[config.mk]
export PLATFORM = ihp-sg13g2
export DESIGN_NAME = opc5_serial_boot
export DESIGN_NICKNAME = d
export VERILOG_FILES = /design/src/rtl/opc5_serial_boot.sv
export SDC_FILE = /design/constraint.sdc
export NUM_CORES = 1
export LEC_CHECK = 0
export ABC_CLOCK_PERIOD_IN_PS = 3000
export BUFFER_PORTS_ARGS = -buffer_cell sg13g2_buf_2
export CORE_ASPECT_RATIO = 1.1
export CORE_UTILIZATION = 65
export CTS_CLUSTER_SIZE = 5
export DETAILED_ROUTE_END_ITERATION = 12
export PLACE_DENSITY = 0.84
export SLEW_MARGIN = 30
export SYNTH_ARGS = -nofsm -noshare
export SYNTH_HDL_FRONTEND = slang
export SYNTH_SLANG_ARGS = --single-unit
[constraint.sdc]
create_clock -name clk -period 3 [get_ports clk]
set_clock_uncertainty 0.2 [all_clocks]
set_input_delay 0.45 -clock clk [delete_from_list [all_inputs] [get_ports clk]]
set_output_delay 0.45 -clock clk [all_outputs]
set_load 0.005 [all_outputs]
[src/rtl/opc5_serial_boot.sv]
// -----------------------------------------------------------------------------
// opc5_serial_boot
//
// Serial boot loader sitting between the UART receive path and the OPC5
// CPU/RAM pair. While the CPU is held in reset it receives a framed program
// image one byte at a time:
//
//   SYNC_BYTE, LEN_H, LEN_L, ADR_H, ADR_L, {DAT_H, DAT_L} x N, CSUM
//
// Each data word is written to RAM at the load address (incrementing, wrapping
// at 16 bits). The 8-bit sum of every byte after SYNC, CSUM included, must be
// zero for the frame to be accepted. On success the CPU is released and the
// loader parks in DONE until reset.
//
// Ports:
//   clk          system clock, all logic on posedge
//   reset        synchronous, active-high reset
//   rx_data      received byte, qualified by rx_valid
//   rx_valid     one-cycle strobe per received byte
//   mem_addr     RAM write address
//   mem_dout     RAM write data
//   mem_we       one-cycle RAM write strobe
//   cpu_reset_b  active-low CPU reset, released after a good frame
//   boot_done    high once a frame has checksummed correctly
//   boot_error   sticky error flag: checksum failure or inter-byte timeout
// -----------------------------------------------------------------------------
module opc5_serial_boot #(
    parameter int          CLKSPEED       = 32000000,
    parameter int          TIMEOUT_CYCLES = CLKSPEED / 100,
    parameter logic [7:0]  SYNC_BYTE      = 8'hA5
) (
    input  logic        clk,
    input  logic        reset,
    input  logic [7:0]  rx_data,
    input  logic        rx_valid,
    output logic [15:0] mem_addr,
    output logic [15:0] mem_dout,
    output logic        mem_we,
    output logic        cpu_reset_b,
    output logic        boot_done,
    output logic        boot_error
);

    localparam int             TW       = $clog2(TIMEOUT_CYCLES + 1);
    localparam logic [TW-1:0]  TMO_LAST = TW'(TIMEOUT_CYCLES - 1);

    typedef enum logic [3:0] {
        ST_SYNC,
        ST_LEN_H,
        ST_LEN_L,
        ST_ADR_H,
        ST_ADR_L,
        ST_DAT_H,
        ST_DAT_L,
        ST_CSUM,
        ST_DONE
    } state_t;

    state_t        state_q, state_d;
    logic [15:0]   len_q, len_d;          // words still to be received
    logic [15:0]   addr_q, addr_d;        // address of the next word
    logic [7:0]    hi_q, hi_d;            // high byte of the word in flight
    logic [7:0]    csum_q, csum_d;
    logic [TW-1:0] tmo_q, tmo_d;
    logic [15:0]   mem_addr_q, mem_addr_d;
    logic [15:0]   mem_dout_q, mem_dout_d;
    logic          mem_we_q, mem_we_d;
    logic          cpu_reset_b_q, cpu_reset_b_d;
    logic          boot_done_q, boot_done_d;
    logic          boot_error_q, boot_error_d;

    logic [7:0]    csum_sum;
    logic          in_frame;

    assign csum_sum = csum_q + rx_data;
    assign in_frame = (state_q != ST_SYNC) && (state_q != ST_DONE);

    always_comb begin
        // NOTE: every *_d gets a default before any branch; a path that left
        // one unassigned would make synthesis infer a latch.
        state_d       = state_q;
        len_d         = len_q;
        addr_d        = addr_q;
        hi_d          = hi_q;
        csum_d        = csum_q;
        tmo_d         = tmo_q;
        mem_addr_d    = mem_addr_q;
        mem_dout_d    = mem_dout_q;
        mem_we_d      = 1'b0;
        cpu_reset_b_d = cpu_reset_b_q;
        boot_done_d   = boot_done_q;
        boot_error_d  = boot_error_q;

        // Every byte after SYNC contributes to the checksum, CSUM included.
        if (in_frame && rx_valid) begin
            csum_d = csum_sum;
        end

        unique case (state_q)
            ST_SYNC: begin
                if (rx_valid && rx_data == SYNC_BYTE) begin
                    csum_d       = 8'h00;
                    boot_error_d = 1'b0;
                    state_d      = ST_LEN_H;
                end
            end
            ST_LEN_H: if (rx_valid) begin
                len_d[15:8] = rx_data;
                state_d     = ST_LEN_L;
            end
            ST_LEN_L: if (rx_valid) begin
                len_d[7:0] = rx_data;
                state_d    = ST_ADR_H;
            end
            ST_ADR_H: if (rx_valid) begin
                addr_d[15:8] = rx_data;
                state_d      = ST_ADR_L;
            end
            ST_ADR_L: if (rx_valid) begin
                addr_d[7:0] = rx_data;
                state_d     = (len_q == 16'h0000) ? ST_CSUM : ST_DAT_H;
            end
            ST_DAT_H: if (rx_valid) begin
                hi_d    = rx_data;
                state_d = ST_DAT_L;
            end
            ST_DAT_L: if (rx_valid) begin
                // The write is registered and issued on the following cycle,
                // so the next byte can be accepted immediately.
                mem_we_d   = 1'b1;
                mem_dout_d = {hi_q, rx_data};
                mem_addr_d = addr_q;
                addr_d     = addr_q + 16'h0001;
                len_d      = len_q - 16'h0001;
                state_d    = (len_q == 16'h0001) ? ST_CSUM : ST_DAT_H;
            end
            ST_CSUM: if (rx_valid) begin
                if (csum_sum == 8'h00) begin
                    state_d       = ST_DONE;
                    boot_done_d   = 1'b1;
                    cpu_reset_b_d = 1'b1;
                end else begin
                    boot_error_d = 1'b1;
                    state_d      = ST_SYNC;
                end
            end
            ST_DONE: begin
            end
            default: state_d = ST_SYNC;
        endcase

        // Inter-byte timeout. A byte on the expiry cycle wins, because the
        // expiry branch is only reached when rx_valid is low.
        if (!in_frame || rx_valid) begin
            tmo_d = '0;
        end else if (tmo_q == TMO_LAST) begin
            tmo_d        = '0;
            boot_error_d = 1'b1;
            state_d      = ST_SYNC;
        end else begin
            tmo_d = tmo_q + 1'b1;
        end
    end

    always_ff @(posedge clk) begin
        // NOTE: sequential state uses non-blocking assignments only, so every
        // flop samples its _d value from before this edge.
        if (reset) begin
            state_q       <= ST_SYNC;
            len_q         <= 16'h0000;
            addr_q        <= 16'h0000;
            hi_q          <= 8'h00;
            csum_q        <= 8'h00;
            tmo_q         <= '0;
            mem_addr_q    <= 16'h0000;
            mem_dout_q    <= 16'h0000;
            mem_we_q      <= 1'b0;
            cpu_reset_b_q <= 1'b0;
            boot_done_q   <= 1'b0;
            boot_error_q  <= 1'b0;
        end else begin
            state_q       <= state_d;
            len_q         <= len_d;
            addr_q        <= addr_d;
            hi_q          <= hi_d;
            csum_q        <= csum_d;
            tmo_q         <= tmo_d;
            mem_addr_q    <= mem_addr_d;
            mem_dout_q    <= mem_dout_d;
            mem_we_q      <= mem_we_d;
            cpu_reset_b_q <= cpu_reset_b_d;
            boot_done_q   <= boot_done_d;
            boot_error_q  <= boot_error_d;
        end
    end

    assign mem_addr    = mem_addr_q;
    assign mem_dout    = mem_dout_q;
    assign mem_we      = mem_we_q;
    assign cpu_reset_b = cpu_reset_b_q;
    assign boot_done   = boot_done_q;
    assign boot_error  = boot_error_q;

endmodule
[ihp-sg13g2_excerpts/config.mk]
# Excerpt of ihp-sg13g2/config.mk
# The design's config.mk overrides what is set with ?=.
export DONT_USE_CELLS += \
sg13g2_lgcp_1 \
sg13g2_sighold \
sg13g2_slgcp_1 \
sg13g2_dfrbp_2
export CORE_MARGIN ?= 17.5
export PLACE_DENSITY ?= 0.65
export MIN_ROUTING_LAYER    ?= Metal2
export MAX_ROUTING_LAYER    ?= Metal5
[ihp-sg13g2_excerpts/tech.lef]
# Excerpt of ihp-sg13g2/lef/sg13g2_tech.lef
LAYER Metal2
  TYPE ROUTING ;
  DIRECTION VERTICAL ;
  PITCH 0.48 ;
  WIDTH 0.20 ;
END Metal2
LAYER Metal3
  TYPE ROUTING ;
  DIRECTION HORIZONTAL ;
  PITCH 0.42 ;
  WIDTH 0.20 ;
END Metal3
LAYER Metal4
  TYPE ROUTING ;
  DIRECTION VERTICAL ;
  PITCH 0.48 ;
  WIDTH 0.20 ;
END Metal4
LAYER Metal5
  TYPE ROUTING ;
  DIRECTION HORIZONTAL ;
  PITCH 0.42 ;
  WIDTH 0.20 ;
END Metal5
# Excerpt of ihp-sg13g2/lef/sg13g2_stdcell.lef
SITE CoreSite
  CLASS CORE ;
  SIZE 0.48 BY 3.78 ;
END CoreSite
[ihp-sg13g2_excerpts/setRC.tcl]
# Excerpt of ihp-sg13g2/setRC.tcl
# Resistance in kohm and capacitance in pF, per um of wire. Final timing uses extracted values instead.
set_layer_rc -layer Metal2 -resistance 2.53519E-03 -capacitance 1.69121E-04
set_layer_rc -layer Metal3 -resistance 1.54329E-03 -capacitance 1.82832E-04
set_layer_rc -layer Metal4 -resistance 6.31424E-04 -capacitance 1.66454E-04
set_layer_rc -layer Metal5 -resistance 6.84051E-04 -capacitance 8.57431E-05
set_wire_rc -signal -resistance 2.07259E-03 -capacitance 1.73072E-04
set_wire_rc -clock -resistance 2.48603E-03 -capacitance 1.44812E-04
[ihp-sg13g2_excerpts/cells.lib]
/* An excerpt, not the whole library; the values are those that the flow read. It holds, for a
   selection of cell families, the type with the most instances after synthesis of the first run. It
   also covers part of the worst setup path after layout of the first run. Some of that path's arcs
   have their delay table, in full. Other cells, attributes and tables are omitted. */
/* ihp-sg13g2/lib/sg13g2_stdcell_typ_1p20V_25C.lib */
library (sg13g2_stdcell_typ_1p20V_25C) {
  delay_model : table_lookup;
  capacitive_load_unit (1,pf);
  leakage_power_unit : "1pW";
  time_unit : "1ns";
  voltage_unit : "1V";
  nom_temperature : 25;
  nom_voltage : 1.2;
  operating_conditions (sg13g2_stdcell_typ_1p20V_25C) {
    process : 1;
    temperature : 25;
    voltage : 1.2;
  }
  lu_table_template (TIMING_DELAY_7x7ds1) {
    variable_1 : input_net_transition;
    variable_2 : total_output_net_capacitance;
  }
  cell (sg13g2_a21oi_1) {
    area : 9.072;
    cell_leakage_power : 114.477;
    pin (Y) {
      direction : "output";
      function : "!((A1*A2)+B1)";
      timing () {
        related_pin : "A1";
        timing_sense : negative_unate;
        timing_type : combinational;
        cell_rise (TIMING_DELAY_7x7ds1) {
          index_1 ("0.0186, 0.0966, 0.174, 0.3294, 0.6408, 1.263, 2.5074");
          index_2 ("0.001, 0.0234, 0.039, 0.0648, 0.108, 0.18, 0.3");
          values ( \
            "0.0469102, 0.178703, 0.268736, 0.417645, 0.666346, 1.08112, 1.77306", \
            "0.0726478, 0.211162, 0.301619, 0.450773, 0.700058, 1.11469, 1.80719", \
            "0.0867366, 0.238452, 0.33006, 0.479457, 0.728737, 1.14493, 1.8359", \
            "0.104241, 0.286579, 0.384197, 0.536899, 0.787412, 1.20277, 1.8944", \
            "0.123357, 0.362764, 0.476565, 0.644055, 0.90416, 1.32262, 2.015", \
            "0.142695, 0.469674, 0.613915, 0.814119, 1.10644, 1.5496, 2.25152", \
            "0.167298, 0.610371, 0.806202, 1.06678, 1.42268, 1.93598, 2.69387" \
          );
        }
      }
    }
    pin (A1) {
      direction : "input";
      capacitance : 0.00301392;
      rise_capacitance : 0.00298592;
      fall_capacitance : 0.00304192;
    }
    pin (A2) {
      direction : "input";
      capacitance : 0.00304949;
      rise_capacitance : 0.00309582;
      fall_capacitance : 0.00300316;
    }
    pin (B1) {
      direction : "input";
      capacitance : 0.00287829;
      rise_capacitance : 0.0029488;
      fall_capacitance : 0.00280779;
    }
  }
  cell (sg13g2_dfrbpq_1) {
    area : 48.9888;
    cell_leakage_power : 510.516;
    pin (Q) {
      direction : "output";
      function : "IQ";
      timing () {
        related_pin : "CLK";
        timing_sense : non_unate;
        timing_type : rising_edge;
        cell_rise (TIMING_DELAY_7x7ds1) {
          index_1 ("0.0186, 0.0966, 0.174, 0.3294, 0.6408, 1.263, 2.5074");
          index_2 ("0.001, 0.0234, 0.039, 0.0648, 0.108, 0.18, 0.3");
          values ( \
            "0.156312, 0.221556, 0.264872, 0.336742, 0.456284, 0.655461, 0.98727", \
            "0.193883, 0.259702, 0.303134, 0.374646, 0.494267, 0.693571, 1.02603", \
            "0.219552, 0.28525, 0.328671, 0.400172, 0.519756, 0.718981, 1.05283", \
            "0.258003, 0.323679, 0.367198, 0.438686, 0.558207, 0.75734, 1.0894", \
            "0.313349, 0.378983, 0.422406, 0.494019, 0.613563, 0.812697, 1.14462", \
            "0.389671, 0.455303, 0.498808, 0.570266, 0.689911, 0.889149, 1.22102", \
            "0.492522, 0.55849, 0.601935, 0.673454, 0.793027, 0.992345, 1.32417" \
          );
        }
      }
    }
    pin (CLK) {
      direction : "input";
      capacitance : 0.00276968;
      rise_capacitance : 0.00296935;
      fall_capacitance : 0.00253673;
    }
    pin (D) {
      direction : "input";
      capacitance : 0.00141962;
      rise_capacitance : 0.00140953;
      fall_capacitance : 0.00142972;
    }
    pin (RESET_B) {
      direction : "input";
      capacitance : 0.00508666;
      rise_capacitance : 0.00509659;
      fall_capacitance : 0.00507838;
    }
    ff (IQ,IQN) {
      clear : "RESET_B'";
      clocked_on : "CLK";
      next_state : "D";
    }
  }
  cell (sg13g2_nand2_1) {
    area : 7.2576;
    cell_leakage_power : 81.2456;
    pin (Y) {
      direction : "output";
      function : "!(A*B)";
    }
    pin (A) {
      direction : "input";
      capacitance : 0.00288593;
      rise_capacitance : 0.00292764;
      fall_capacitance : 0.00284422;
    }
    pin (B) {
      direction : "input";
      capacitance : 0.00297812;
      rise_capacitance : 0.00309603;
      fall_capacitance : 0.0028602;
    }
  }
  cell (sg13g2_nor2_1) {
    area : 7.2576;
    cell_leakage_power : 82.9235;
    pin (Y) {
      direction : "output";
      function : "!(A+B)";
      timing () {
        related_pin : "A";
        timing_sense : negative_unate;
        timing_type : combinational;
        cell_rise (TIMING_DELAY_7x7ds1) {
          index_1 ("0.0186, 0.0966, 0.174, 0.3294, 0.6408, 1.263, 2.5074");
          index_2 ("0.001, 0.0234, 0.039, 0.0648, 0.108, 0.18, 0.3");
          values ( \
            "0.0419479, 0.172917, 0.262696, 0.410879, 0.65908, 1.07259, 1.76256", \
            "0.0656106, 0.20404, 0.294121, 0.442904, 0.691418, 1.10509, 1.79543", \
            "0.078468, 0.231196, 0.322426, 0.471306, 0.720053, 1.13415, 1.82326", \
            "0.0942048, 0.278964, 0.376611, 0.528871, 0.778382, 1.19248, 1.88214", \
            "0.113173, 0.354733, 0.468592, 0.635964, 0.89528, 1.31255, 2.0027", \
            "0.138483, 0.462657, 0.607311, 0.806095, 1.09842, 1.54006, 2.23976", \
            "0.171975, 0.607649, 0.801928, 1.06065, 1.41535, 1.92632, 2.68189" \
          );
        }
      }
    }
    pin (A) {
      direction : "input";
      capacitance : 0.00304068;
      rise_capacitance : 0.00301218;
      fall_capacitance : 0.00306918;
    }
    pin (B) {
      direction : "input";
      capacitance : 0.00291906;
      rise_capacitance : 0.00299277;
      fall_capacitance : 0.00284534;
    }
  }
}
# Word level (Yosys, flattened, before mapping)
# Index checks and enable logic that the tools add are counted.
[word_totals]
register_bits = 106
input_bits = 11
out_inout_bits = 36
elab_cells = 88
[classes]
n_addsub = 4
n_eq_ne = 17
mux = 31
bitwise = 1
n_reduce_logical = 22
[ops]
columns = ["operator", "n"]
rows = [
  ["8-bit case mux with 2 select lines", 4],
  ["4-bit two-way mux", 11],
  ["4-bit case mux with 9 select lines", 1],
  ["16-bit two-way mux", 2],
  ["8-bit two-way mux", 4],
  ["19-bit by 1-bit adder with 19-bit output, second input constant", 1],
  ["19-bit == test, second input constant", 1],
  ["16-bit by 1-bit adder with 16-bit output, second input constant", 1],
  ["16-bit by 1-bit == test with 1-bit output, second input constant", 1],
  ["4-bit by 3-bit == test with 1-bit output, second input constant", 4],
  ["16-bit zero test", 1],
  ["16-bit by 1-bit subtractor with 16-bit output, second input constant", 1],
  ["3-bit AND reduction", 5],
  ["2-bit != test, second input constant", 5],
  ["8-bit adder", 1],
  ["4-bit by 2-bit == test with 1-bit output, second input constant", 2],
  ["8-bit == test, second input constant", 1],
  ["8-bit zero test", 1],
  ["2-bit nonzero test", 4],
  ["1-bit two-way mux", 6],
  ["4-bit by 1-bit == test with 1-bit output, second input constant", 1],
  ["4-bit == test, second input constant", 1],
  ["4-bit zero test", 1],
  ["2-bit two-way mux", 2],
  ["other kinds (10)", 13],
]

# Depth between registers and ports, before layout
# Gate-level depths: netlist of the first run.
[depth]
ltp_word = 7
mapped_depth = 9

# Least setup slack after synthesis of the first run
# No wires, ideal clock.
[synth_path]
path_type = "input-to-reg"
from = "input rx_data[1]"
to = "register boot_done_q (netlist: boot_done)"
arrival_time_ps = 1494
t_required_ps = 2672
path_slack_ps = 1178
stages = 9
n_path_buf = 2
path_cell_list = "buf_16 -> a22oi_1 -> o21ai_1 -> a221oi_1 -> buf_4 -> a221oi_1 -> xnor2_1 -> or4_1 -> o21ai_1"
[synth_via]
elab_chain_cells = 3
[synth_lines]
columns = ["element", "line_no", "rtl"]
rows = [
  ["start: declaration", "34", "input logic [7:0] rx_data,"],
  ["8-bit adder", "75", "assign csum_sum = csum_q + rx_data;"],
  ["8-bit zero test", "138", "if (csum_sum == 8'h00) begin"],
  ["3-bit AND reduction (no line)", "n/a", ""],
  ["end signal: assignment", "192", "boot_done_q <= boot_done_d;"],
  ["end: declaration", "69", "logic boot_done_q, boot_done_d;"],
]
# No other way between the ends.
# A chain may end at the register's enable or synchronous reset.

# Worst setup path after layout of the first run
[layout_path]
from = "register state_q[2]"
to = "register mem_addr_q[14] (netlist: mem_addr[14])"
[layout_via]
elab_chain_cells = 2
[layout_lines]
columns = ["element", "line_no", "rtl"]
rows = [
  ["start: declaration", "59", "state_t state_q, state_d;"],
  ["start signal: assignment", "182", "state_q <= state_d;"],
  ["4-bit by 3-bit == test with 1-bit output", "99", "unique case (state_q)"],
  ["2-bit AND reduction (no line)", "n/a", ""],
  ["end signal: assignment", "188", "mem_addr_q <= mem_addr_d;"],
  ["end: declaration", "65", "logic [15:0] mem_addr_q, mem_addr_d;"],
]
# No other way between the ends.

# The excerpt's cells in the synthesized netlist of the first run
[synth_cells_by_type]
columns = ["cell_type", "n", "area_um2"]
rows = [
  ["nand2_1", 132, 958.0],
  ["dfrbpq_1", 106, 5192.8],
  ["nor2_1", 83, 602.4],
  ["a21oi_1", 70, 635.0],
  ["other types (33)", 344, 3597.1],
  ["total", 735, 10985.3],
]

# Cell delays on the worst setup path of the routed design of the first run
# Extracted parasitics: loads include the wires, and delays are computed at the effective capacitance, not at the whole load.
[layout_path_start]
path_type = "reg-to-reg"
launch_clk_at_ns = 0.3364
[layout_arcs]
columns = ["cell_type", "arc", "edge_in_out", "input_wire_delay_ns", "input_transition_ns", "fanout", "output_load_pF", "arc_delay_ns"]
rows = [
  ["dfrbpq_1", "CLK -> Q", "rise -> rise", 0.0000, 0.0401, 7, 0.0383, 0.2729],
  ["nor2b_1", "B_N -> Y", "rise -> rise", 0.0006, 0.1602, 4, 0.0181, 0.2234],
  ["nand3b_1", "C -> Y", "rise -> fall", 0.0001, 0.1711, 5, 0.0230, 0.2488],
  ["nor2_1", "A -> Y", "fall -> rise", 0.0003, 0.2151, 7, 0.0377, 0.3284],
  ["buf_1", "A -> X", "rise -> rise", 0.0006, 0.3277, 7, 0.0327, 0.2282],
  ["buf_1", "A -> X", "rise -> rise", 0.0005, 0.1404, 8, 0.0332, 0.1887],
  ["nand2_1", "B -> Y", "rise -> fall", 0.0005, 0.1415, 1, 0.0053, 0.0902],
  ["a21oi_1", "A1 -> Y", "fall -> rise", 0.0001, 0.0543, 1, 0.0038, 0.0756],
]
[layout_capture]
arrival_time_ns = 1.9953
t_required_ns = 3.0109
path_slack_ns = 1.0156

==> run summary, run 1 <==
Crit path capture type - flip-flop
Die H - 171.4 µm
Hold Crit Depth - 2
RePlAce Congestion - 0.4995
WP data arrival - 2000 ps
Switch share - 14.77%
Post-Synthesis Cells - 735
Class of the most critical setup path - flip-flop to flip-flop
Overflow after GRT - 0
Taps Inserted - 0
Violated checks - fanout limit
Max-fanout violation count - 1
Initial DRC count - 408
Final Max Slew Viols - 0
Register clock-pin slew on the reported worst setup and hold paths - 40 ps
Crit-path cells - nor2b_1 > nand3b_1 > nor2_1 > buf_1 > buf_1 > nand2_1 > a21oi_1
Area added between synthesis and finish - 12.68%
WL/cell - 21.78 µm
Layout Nets - 908
Mapped Area - 0.01099 mm²
Max_cap viols - 0
Most frequent cell after synthesis - nand2_1
Leak - 302.7 nW
DRC viols - 0
FMAX - 0.5039 GHz
Vias per inst - 6.062
Row cnt - 35
Root buf cell - buf_4
Synth top area cells - dfrbpq_1 (47%), nand2_1 (8.7%), a21oi_1 (5.8%)
Top cell type's share of synthesized area - 47.27%
GRT Util Overall - 9.954%
Latest clock arrival within the worst-skew pair - 340 ps
Share of cells above drive strength 1 - 7.880%
Combinational fraction of design power - 3.1%
Placed cell area - 0.01196 mm²
Status - finished with violations
CTS tree - done
Final Hold Viols - 0
Total CTS buffers - 17
CP max stage cell - nor2_1
Detailed Route WL - 19620 µm
Post-route ant nets - 0
Part of the power in registers - 69.6%
Number of global-route vias before repair - 5253
Slew HR - 82.96%
Sw Pwr - 405.3 µW
Finish-stage setup viols - 0
Synth Warn # - 1
Post-CTS Resized - 0
Chip width - 159.0 µm
H-tree depth - 4
Clock Sinks - 106
Internal cell power - 2.339 mW
FF+latch count, synth - 106
Post-CTS Setup Bufs - 0
PwrDens - 221.7 mW/mm²
Sequential area share after synthesis - 47.27%
First-pass GRT wire length - 32140 µm
Largest net degree at the start of global routing - 17
Initial Util - 67.32%
Peak supply drop - 0.009782 V
Ant. Diodes - 0
Yosys top cell by area - dfrbpq_1
CP max stage delay - 330 ps
Worst Path Max Fanout - 8
Clock power share - 27.4%
Crit path launch type - flip-flop
Actual slew at the worst max-slew pin - 427.3 ps
PortBufs - 46
Hold Path Class - flip-flop to flip-flop
Syn_area_per_cell - 14.95 µm²
Minimum clock period - 1984 ps
Ys flop type - dfrbpq_1
RSZ-0062 raised after global routing - false
Vias post-DR - 5462
Most common library cells after synthesis - nand2_1 (132), dfrbpq_1 (106), nor2_1 (83)
Hold_buf cts - 0
Initial antenna violation count - 0
Synth cell types - 37
Setup TNS - 0 ps
Clock Tree Buf Depth - 2
Placed Instances - 878
Worst path most repeated cell - buf_1
Detailed Routing Iterations Pass 1 - 4
Part of the cycle the worst path needs - 66.15%
Io pins - 47
DP Wirelength - 15060 µm
Final Cell Area - 0.01238 mm²
R2R depth - 7
Layout Cells excl Fill - 901
Core Region - 0.01632 mm²
WP data required - 3010 ps
DIE AREA - 0.02724 mm²
## power by group through the flow
stage / clock [mW] / sequential [mW] / combinational, mW
after floorplan: 0 / 1.93 / 0.0630
after global placement: 0 / 1.93 / 0.0783
after detailed placement: 0 / 1.93 / 0.0806
after CTS: 0.768 / 1.91 / 0.0809
after global routing: 0.816 / 1.91 / 0.0948
final: 0.751 / 1.91 / 0.0845
## cell type report
cell class / count / area (µm²)
flip-flops and latches: 106 / 5193
multi-input cells: 547 / 5088
fillers: 731 / 3941
repair buffers: 96 / 780.2
tie cells: 106 / 769.3
clock buffers: 17 / 391.9
inverters: 23 / 125.2
clock inverters: 6 / 32.66
## worst max-delay path: cells and delay by family, from the launching register on
kind,cells,cell delay (ps)
buf+inv,2,420
simple gates,4,890
flops,1,270
compound gates,1,80
## state kept, by name, summed over array words and instances (netlist names)
| name | flops |
|---|---|
| tmo_q | 19 |
| addr_q | 16 |
| len_q | 16 |
| mem_addr | 16 |
| mem_dout | 16 |
| csum_q | 8 |
| hi_q | 8 |
| state_q | 4 |
| boot_done | 1 |
| boot_error | 1 |
| mem_we | 1 |
## metrics by stage
step / worst slack, ps / utilization [%] / power [mW] / hold slack [ps]
2_1_floorplan: 1178 / - / 1.994 / 73.10
3_3_place_gp: 910.0 / 73.25 / 2.009 / 83.54
3_5_place_dp: 780.5 / 73.25 / 2.012 / 90.34
4_1_cts: 994.5 / 75.85 / 2.757 / 91.97
5_1_grt: 846.9 / 75.85 / 2.818 / 83.81
6_report: 1016 / 75.85 / 2.744 / 96.97
## per-layer routing
metal | track usage, % | routed length (µm) | up-vias
Metal5 | 0 | 2 | -
Metal4 | 0.8048 | 1294 | 4
Metal3 | 13.65 | 7816 | 239
Metal2 | 27.41 | 10510 | 2430
Metal1 | - | - | 2789
## cell families after synthesis
family          share of synthesized area (%)
compound gates                          15.78
xor+xnor                                4.757
mux                                    0.8258
buf+inv                                 6.359
simple gates                            24.94
flops                                   47.27
other cells                           0.06607
## final timing paths
| kind | startpoint | to | slack, ps |
|---|---|---|---|
| worst max-delay path | state_q[2] | mem_addr[14] | 1020 |
| worst min register to register | mem_addr[4] | mem_addr[4] | 100 |
| worst min-delay path | mem_addr[4] | mem_addr[4] | 100 |
| worst max register to register | state_q[2] | mem_addr[14] | 1020 |
## placed cells by master, fill, tap and decap left out, drive strengths merged
master  count
nor2b       6
a22oi      23
nor4       11
a21o        7
tiehi     106
and2       17
or4         1
or2         9
nand4       7
nand2     132
mux2        5
o21ai      63
xor2       13
nand3b      4
and3        6
a221oi     13
nor3       19
nand2b     17
inv        29
or3         2
nand3      13
nor2       84
buf       113
dfrbpq    106
xnor2      23
and4        2
a21oi      70
(Power assumes the default switching activity.)
==> inputs of run 2 (changes only) <==
- ABC_CLOCK_PERIOD_IN_PS: 3000 -> 1900
- CORE_UTILIZATION: 65 -> 60
- PLACE_DENSITY: 0.84 -> 0.78
- clock period: 3 -> 1.9 ns (I/O delays scaled with it)
==> run 2 against run 1 <==
  * The run still ends with fanout limit unresolved
  * Sequential power up 58%
  * Critical endpoint is now boot_done
  * Die area up 6.5%
  * Count of clock-buffer cells in the layout unchanged
  * Clock power rose to 2.5 times the previous value
  * Global-route usage down 0.32 points
  * Register-to-register slack worse by 880 ps
  * Wire length up 2.3%
  * Flip-flop and latch count unchanged
  * Total power up 85%
  * Utilization down 3.9 points
==> run summary, run 2 (same netlist as run 1, synthesis figures left out) <==
Status - finished with violations
Violated checks - fanout limit
Detailed Routing Iterations Pass 1 - 5
DIE AREA - 0.02902 mm²
DRC viols - 0
Part of the cycle the worst path needs - 96.87%
Hold Path Class - input port to flip-flop
Max-fanout violation count - 1
Vias per inst - 5.928
Max_cap viols - 0
Crit path launch type - input port
Taps Inserted - 0
PwrDens - 391.9 mW/mm²
WL/cell - 21.75 µm
WP data arrival - 1800 ps
PortBufs - 46
Initial Util - 61.06%
First-pass GRT wire length - 32790 µm
H-tree depth - 4
Placed cell area - 0.01212 mm²
Class of the most critical setup path - input port to flip-flop
Number of global-route vias before repair - 5380
Peak supply drop - 0.009171 V
Layout Nets - 930
Pre-CTS setup slack - 66.94 ps
Biggest register - tmo_q
Crit path capture type - flip-flop
Row cnt - 37
Io pins - 47
Register clock-pin slew on the reported worst setup and hold paths - 30 ps
Vias post-DR - 5472
Detailed Route WL - 20070 µm
RSZ-0062 raised after global routing - true
Total CTS buffers - 17
Commonest non-fill, non-tap cell in the layout - nand2_1
Post-CTS Setup Bufs - 0
Clock Sinks - 106
Ant. Diodes - 0
Largest register FFs - 19
Leak - 379.7 nW
CTS tree - done
Overflow after GRT - 0
Slew HR - 86.11%
Die H - 176.9 µm
FMAX - 0.5433 GHz
Final Hold Viols - 0
GRT Util Overall - 9.634%
Final Cell Area - 0.01294 mm²
Actual slew at the worst max-slew pin - 348.2 ps
Chip width - 164.0 µm
Worst Path Max Fanout - 5
WP data required - 1860 ps
Core Region - 0.01799 mm²
Post-route ant nets - 0
Root buf cell - buf_8
CP max stage delay - 360 ps
Initial antenna violation count - 0
Area added between synthesis and finish - 17.77%
Largest net degree at the start of global routing - 17
Latest clock arrival within the worst-skew pair - 300 ps
RePlAce Congestion - 0.4782
Worst Slack Setup Final - 59.38 ps
Final Max Slew Viols - 0
DP Wirelength - 15400 µm
Initial DRC count - 361
Minimum clock period - 1841 ps
Clock Tree Buf Depth - 2
Share of cells above drive strength 1 - 8.667%
Finish-stage setup viols - 0
Leading cell types in the layout, fill and taps excluded - nand2_1 (131), dfrbpq_1 (106), tiehi (106)
Crit-path cells - dlygate4sd3_1 > buf_2 > inv_1 > nor2_1 > a221oi_1 > buf_2 > o21ai_1 > and3_1 > or4_1 > o21ai_1
CP max stage cell - dlygate4sd3_1
-- run 2: area by class of cell --
type	instances	area (µm²)
Sequential cell	106	5193
Multi-Input combinational cell	547	5102
Fill cell	864	5053
Timing Repair Buffer	118	967.1
Tie cell	106	769.3
Clock buffer	17	749.3
Inverter	23	125.2
Clock inverter	6	32.66
-- run 2: power breakdown --
group          internal (mW)  total [mW]  switching, mW
registers               3.02        3.02       0.000345
logic                 0.0370       0.138          0.101
clock network           1.27        1.91          0.642
total                   4.33        5.07          0.743
-- run 2: worst paths after layout --
kind / slack, ps / startpoint / end / cells past startpoint
worst min-delay path: 40 / rx_data[4] / hi_q[4] / 3
worst max-delay path: 60 / rx_data[2] / boot_done / 10
worst max register to register: 140 / csum_q[1] / boot_done / 8
worst min register to register: 100 / mem_addr[15] / mem_addr[15] / 2
-- run 2: worst max-delay path: cells and delay by family --
kind | cells | cell delay, ps
buf+inv | 4 | 710
compound gates | 3 | 390
simple gates | 3 | 400
-- run 2: timing repair --
item                       CTS  global route
setup endpoints to repair    0             5
gates resized for setup      0             4
hold endpoints to repair     2             0
hold buffers                 1             0
-- run 2: per-stage QoR --
stage | TNS [ps] | hold WS [ps] | power [mW] | cells | utilization [%]
floorplan | 0 | 73.10 | 3.148 | 840 | -
global placement | 0 | 84.74 | 3.176 | 899 | 67.38
detailed placement | 0 | 88.11 | 3.178 | 899 | 67.38
CTS | 0 | 14.39 | 5.093 | 923 | 71.81
global route | -17.39 | 28.69 | 5.194 | 923 | 71.91
finish | 0 | 36.86 | 5.070 | 923 | 71.91
-- run 2: layer usage --
metal   up-vias  routed length [µm]  track usage [%]
Metal4        7                1227           0.5141
Metal1     2829                   -                -
Metal3      210                7916            13.68
Metal2     2426               10910            25.64
Metal5        -                  17                0
==> inputs of run 3 (changes only) <==
- ABC_AREA: unset -> 1
- CORE_ASPECT_RATIO: 1.1 -> unset
- CORE_UTILIZATION: 60 -> 59
- PLACE_DENSITY: 0.78 -> 0.77
==> run 3 against run 2 <==
  * Critical path type is now flip-flop to flip-flop
  * Critical endpoint is now addr_q[15]
  * Count of clock-buffer cells in the layout unchanged
  * Sequential power hardly changed
  * Area after synthesis fell by 9.9%
  * Clock power fell by 38%
  * Register-to-register slack got worse by 80 ps
  * Largest power group unchanged
  * The run still ends with fanout limit unresolved
  * Synthesized cell count down 10%
  * Global-route usage fell by 0.33 points
  * Utilization rose by 1.7 points
==> run summary, run 3 <==
Final Max Slew Viols - 0
Overall Power - 4.308 mW
Hold Path Class - input port to flip-flop
WL/cell - 20.57 µm
Finish-stage setup viols - 0
CTS tree - done
Io pins - 47
First-pass GRT wire length - 29090 µm
Post-Synthesis Cells - 661
Minimum clock period - 1837 ps
CP Depth - 16
Initial DRC count - 328
Row cnt - 33
Largest register FFs - 19
Placed Instances - 830
Vias per inst - 5.653
Synth cell types - 29
DRC viols - 0
Layout Cells excl Fill - 873
Sequential area share after synthesis - 52.47%
Largest net degree at the start of global routing - 17
Register clock-pin slew on the reported worst setup and hold paths - 40 ps
Biggest register - tmo_q
Initial Util - 61.45%
Worst Path Max Fanout - 4
Chip width - 164.5 µm
Commonest non-fill, non-tap cell in the layout - tiehi
R2R depth - 16
Vias post-DR - 4935
Leak - 323.2 nW
Post-route ant nets - 0
Crit path capture type - flip-flop
Detailed Routing Iterations Pass 1 - 5
Crit-path cells - nand2_2 > nor2_2 > nand4_1 > nor2_2 > nand2_2 > nor2_2 > nand2_2 > nor2_2 > nand2_2 > nor2_2 > inv_2 > nor2_2 > nand2_2 > nand2_1 > nand3_1 > a21oi_1
Most frequent cell after synthesis - dfrbpq_1
Actual slew at the worst max-slew pin - 256.0 ps
Syn_area_per_cell - 14.97 µm²
Metal3 wire len - 7341 µm
Synth Warn # - 1
Class of the most critical setup path - flip-flop to flip-flop
Final Cell Area - 0.01185 mm²
Ant. Diodes - 0
Clock Sinks - 106
FF+latch count, synth - 106
Layout Nets - 880
WHS - 13.13 ps
GRT Util Overall - 9.300%
Number of global-route vias before repair - 4751
Latest clock arrival within the worst-skew pair - 340 ps
Slew HR - 89.79%
Metal4 WL - 934 µm
Max_cap viols - 0
Root buf cell - buf_4
Part of the cycle the worst path needs - 96.68%
Mapped Area - 0.009898 mm²
CP max stage delay - 210 ps
Die H - 164.5 µm
WP data arrival - 1860 ps
Crit path max-delay family - simple AND/OR/NAND/NOR gates
Crit path launch type - flip-flop
Placed cell area - 0.01123 mm²
PwrDens - 363.4 mW/mm²
FMAX - 0.5444 GHz
Taps Inserted - 0
Peak supply drop - 0.003866 V
RePlAce Congestion - 0.4722
H-tree depth - 4
Worst path most repeated cell - nor2_2
RSZ-0062 raised after global routing - true
Total CTS buffers - 17
Area added between synthesis and finish - 19.76%
Routed Metal2 length - 9675 µm
Initial antenna violation count - 0
WP data required - 1920 ps
Ys flop type - dfrbpq_1
Finished Core Util - 73.59%
Overflow after GRT - 0
CP max stage cell - dfrbpq_2
DP Wirelength - 13990 µm
Buf+Inv Stages, Crit Path - 1
Violated checks - fanout limit
PortBufs - 46
Yosys top cell by area - dfrbpq_1
Share of cells above drive strength 1 - 12.94%
DIE AREA - 0.02707 mm²
Final Hold Viols - 0
Max-fanout violation count - 1
Top cell type's share of synthesized area - 52.47%
Detailed Route WL - 17950 µm
Status - finished with violations
Hold Crit Depth - 3
Core Region - 0.01611 mm²
Clock Tree Buf Depth - 2
Leading cell types in the layout, fill and taps excluded - tiehi (106), dfrbpq_1 (102), inv_1 (83)
Most common library cells after synthesis - dfrbpq_1 (106), a21oi_1 (82), inv_1 (78)
Synth top area cells - dfrbpq_1 (52%), a21oi_1 (7.5%), o21ai_1 (6.1%)
-- run 3: changes by cell type after synthesis, sizes merged, moves of 5 or more --
cell / delta
nand2: -52
or2: -9
nand3: +10
a21oi: +12
mux2: -5
nand2b: -9
buf: -27
inv: +56
nor3: +15
xor2: -5
and3: -6
xnor2: -16
and2: -10
a22oi: -20
-- run 3: layout make-up --
class                      count  area [µm²]
clock buffer                  17       391.9
inverter                      79       433.6
multi-input combinational    444        4070
fill                         745        4253
sequential                   106        5200
clock inverter                 6       32.66
timing repair buffer         115       956.2
tie                          106       769.3
-- run 3: timing repair --
action | 4_1_cts | 5_1_grt
endpoints found under the setup margin | 0 | 8
hold buffers | 1 | 1
resized for setup | 0 | 13
hold endpoints to repair | 5 | 1
setup buffers | 0 | 18
-- run 3: cells by family after synthesis --
group | synth area share (%)
buf+inv | 6.655
xor+xnor | 2.200
compound gates | 16.35
simple gates | 22.26
other cells | 0.07333
flops | 52.47
-- run 3: worst register-to-register path, delay by kind of cell, from the launching register on --
| family | cells | stage delay (ps) |
|---|---|---|
| compound gates | 1 | 80 |
| flops | 1 | 210 |
| buf+inv | 1 | 40 |
| simple gates | 14 | 1180 |
-- run 3: metrics by stage --
step | setup slack (ps) | TNS, ps
after global placement | 153.8 | 0
after global routing | -54.30 | -232.4
after floorplan | 234.3 | 0
after detailed placement | 22.75 | 0
final | 63.06 | 0
after CTS | 16.11 | 0
-- run 3: final timing paths --
kind	from	to	slack (ps)
max	addr_q[1]	addr_q[15]	60
min	rx_data[0]	hi_q[0]	10
max reg2reg	addr_q[1]	addr_q[15]	60
min reg2reg	hi_q[7]	hi_q[7]	100
-- run 3: where the power goes --
group          internal (mW)  total (mW)  switching [mW]
registers               3.01        3.01        0.000316
clock network          0.646        1.18           0.537
logic                 0.0250       0.111          0.0856
-- run 3: metal layers --
metal,vias up,track usage [%],share of wire (%)
Metal5,-,0,0.017
Metal4,2,0.3718,5.2
Metal3,185,13.77,41
Metal2,2154,24.24,54
Metal1,2594,-,-
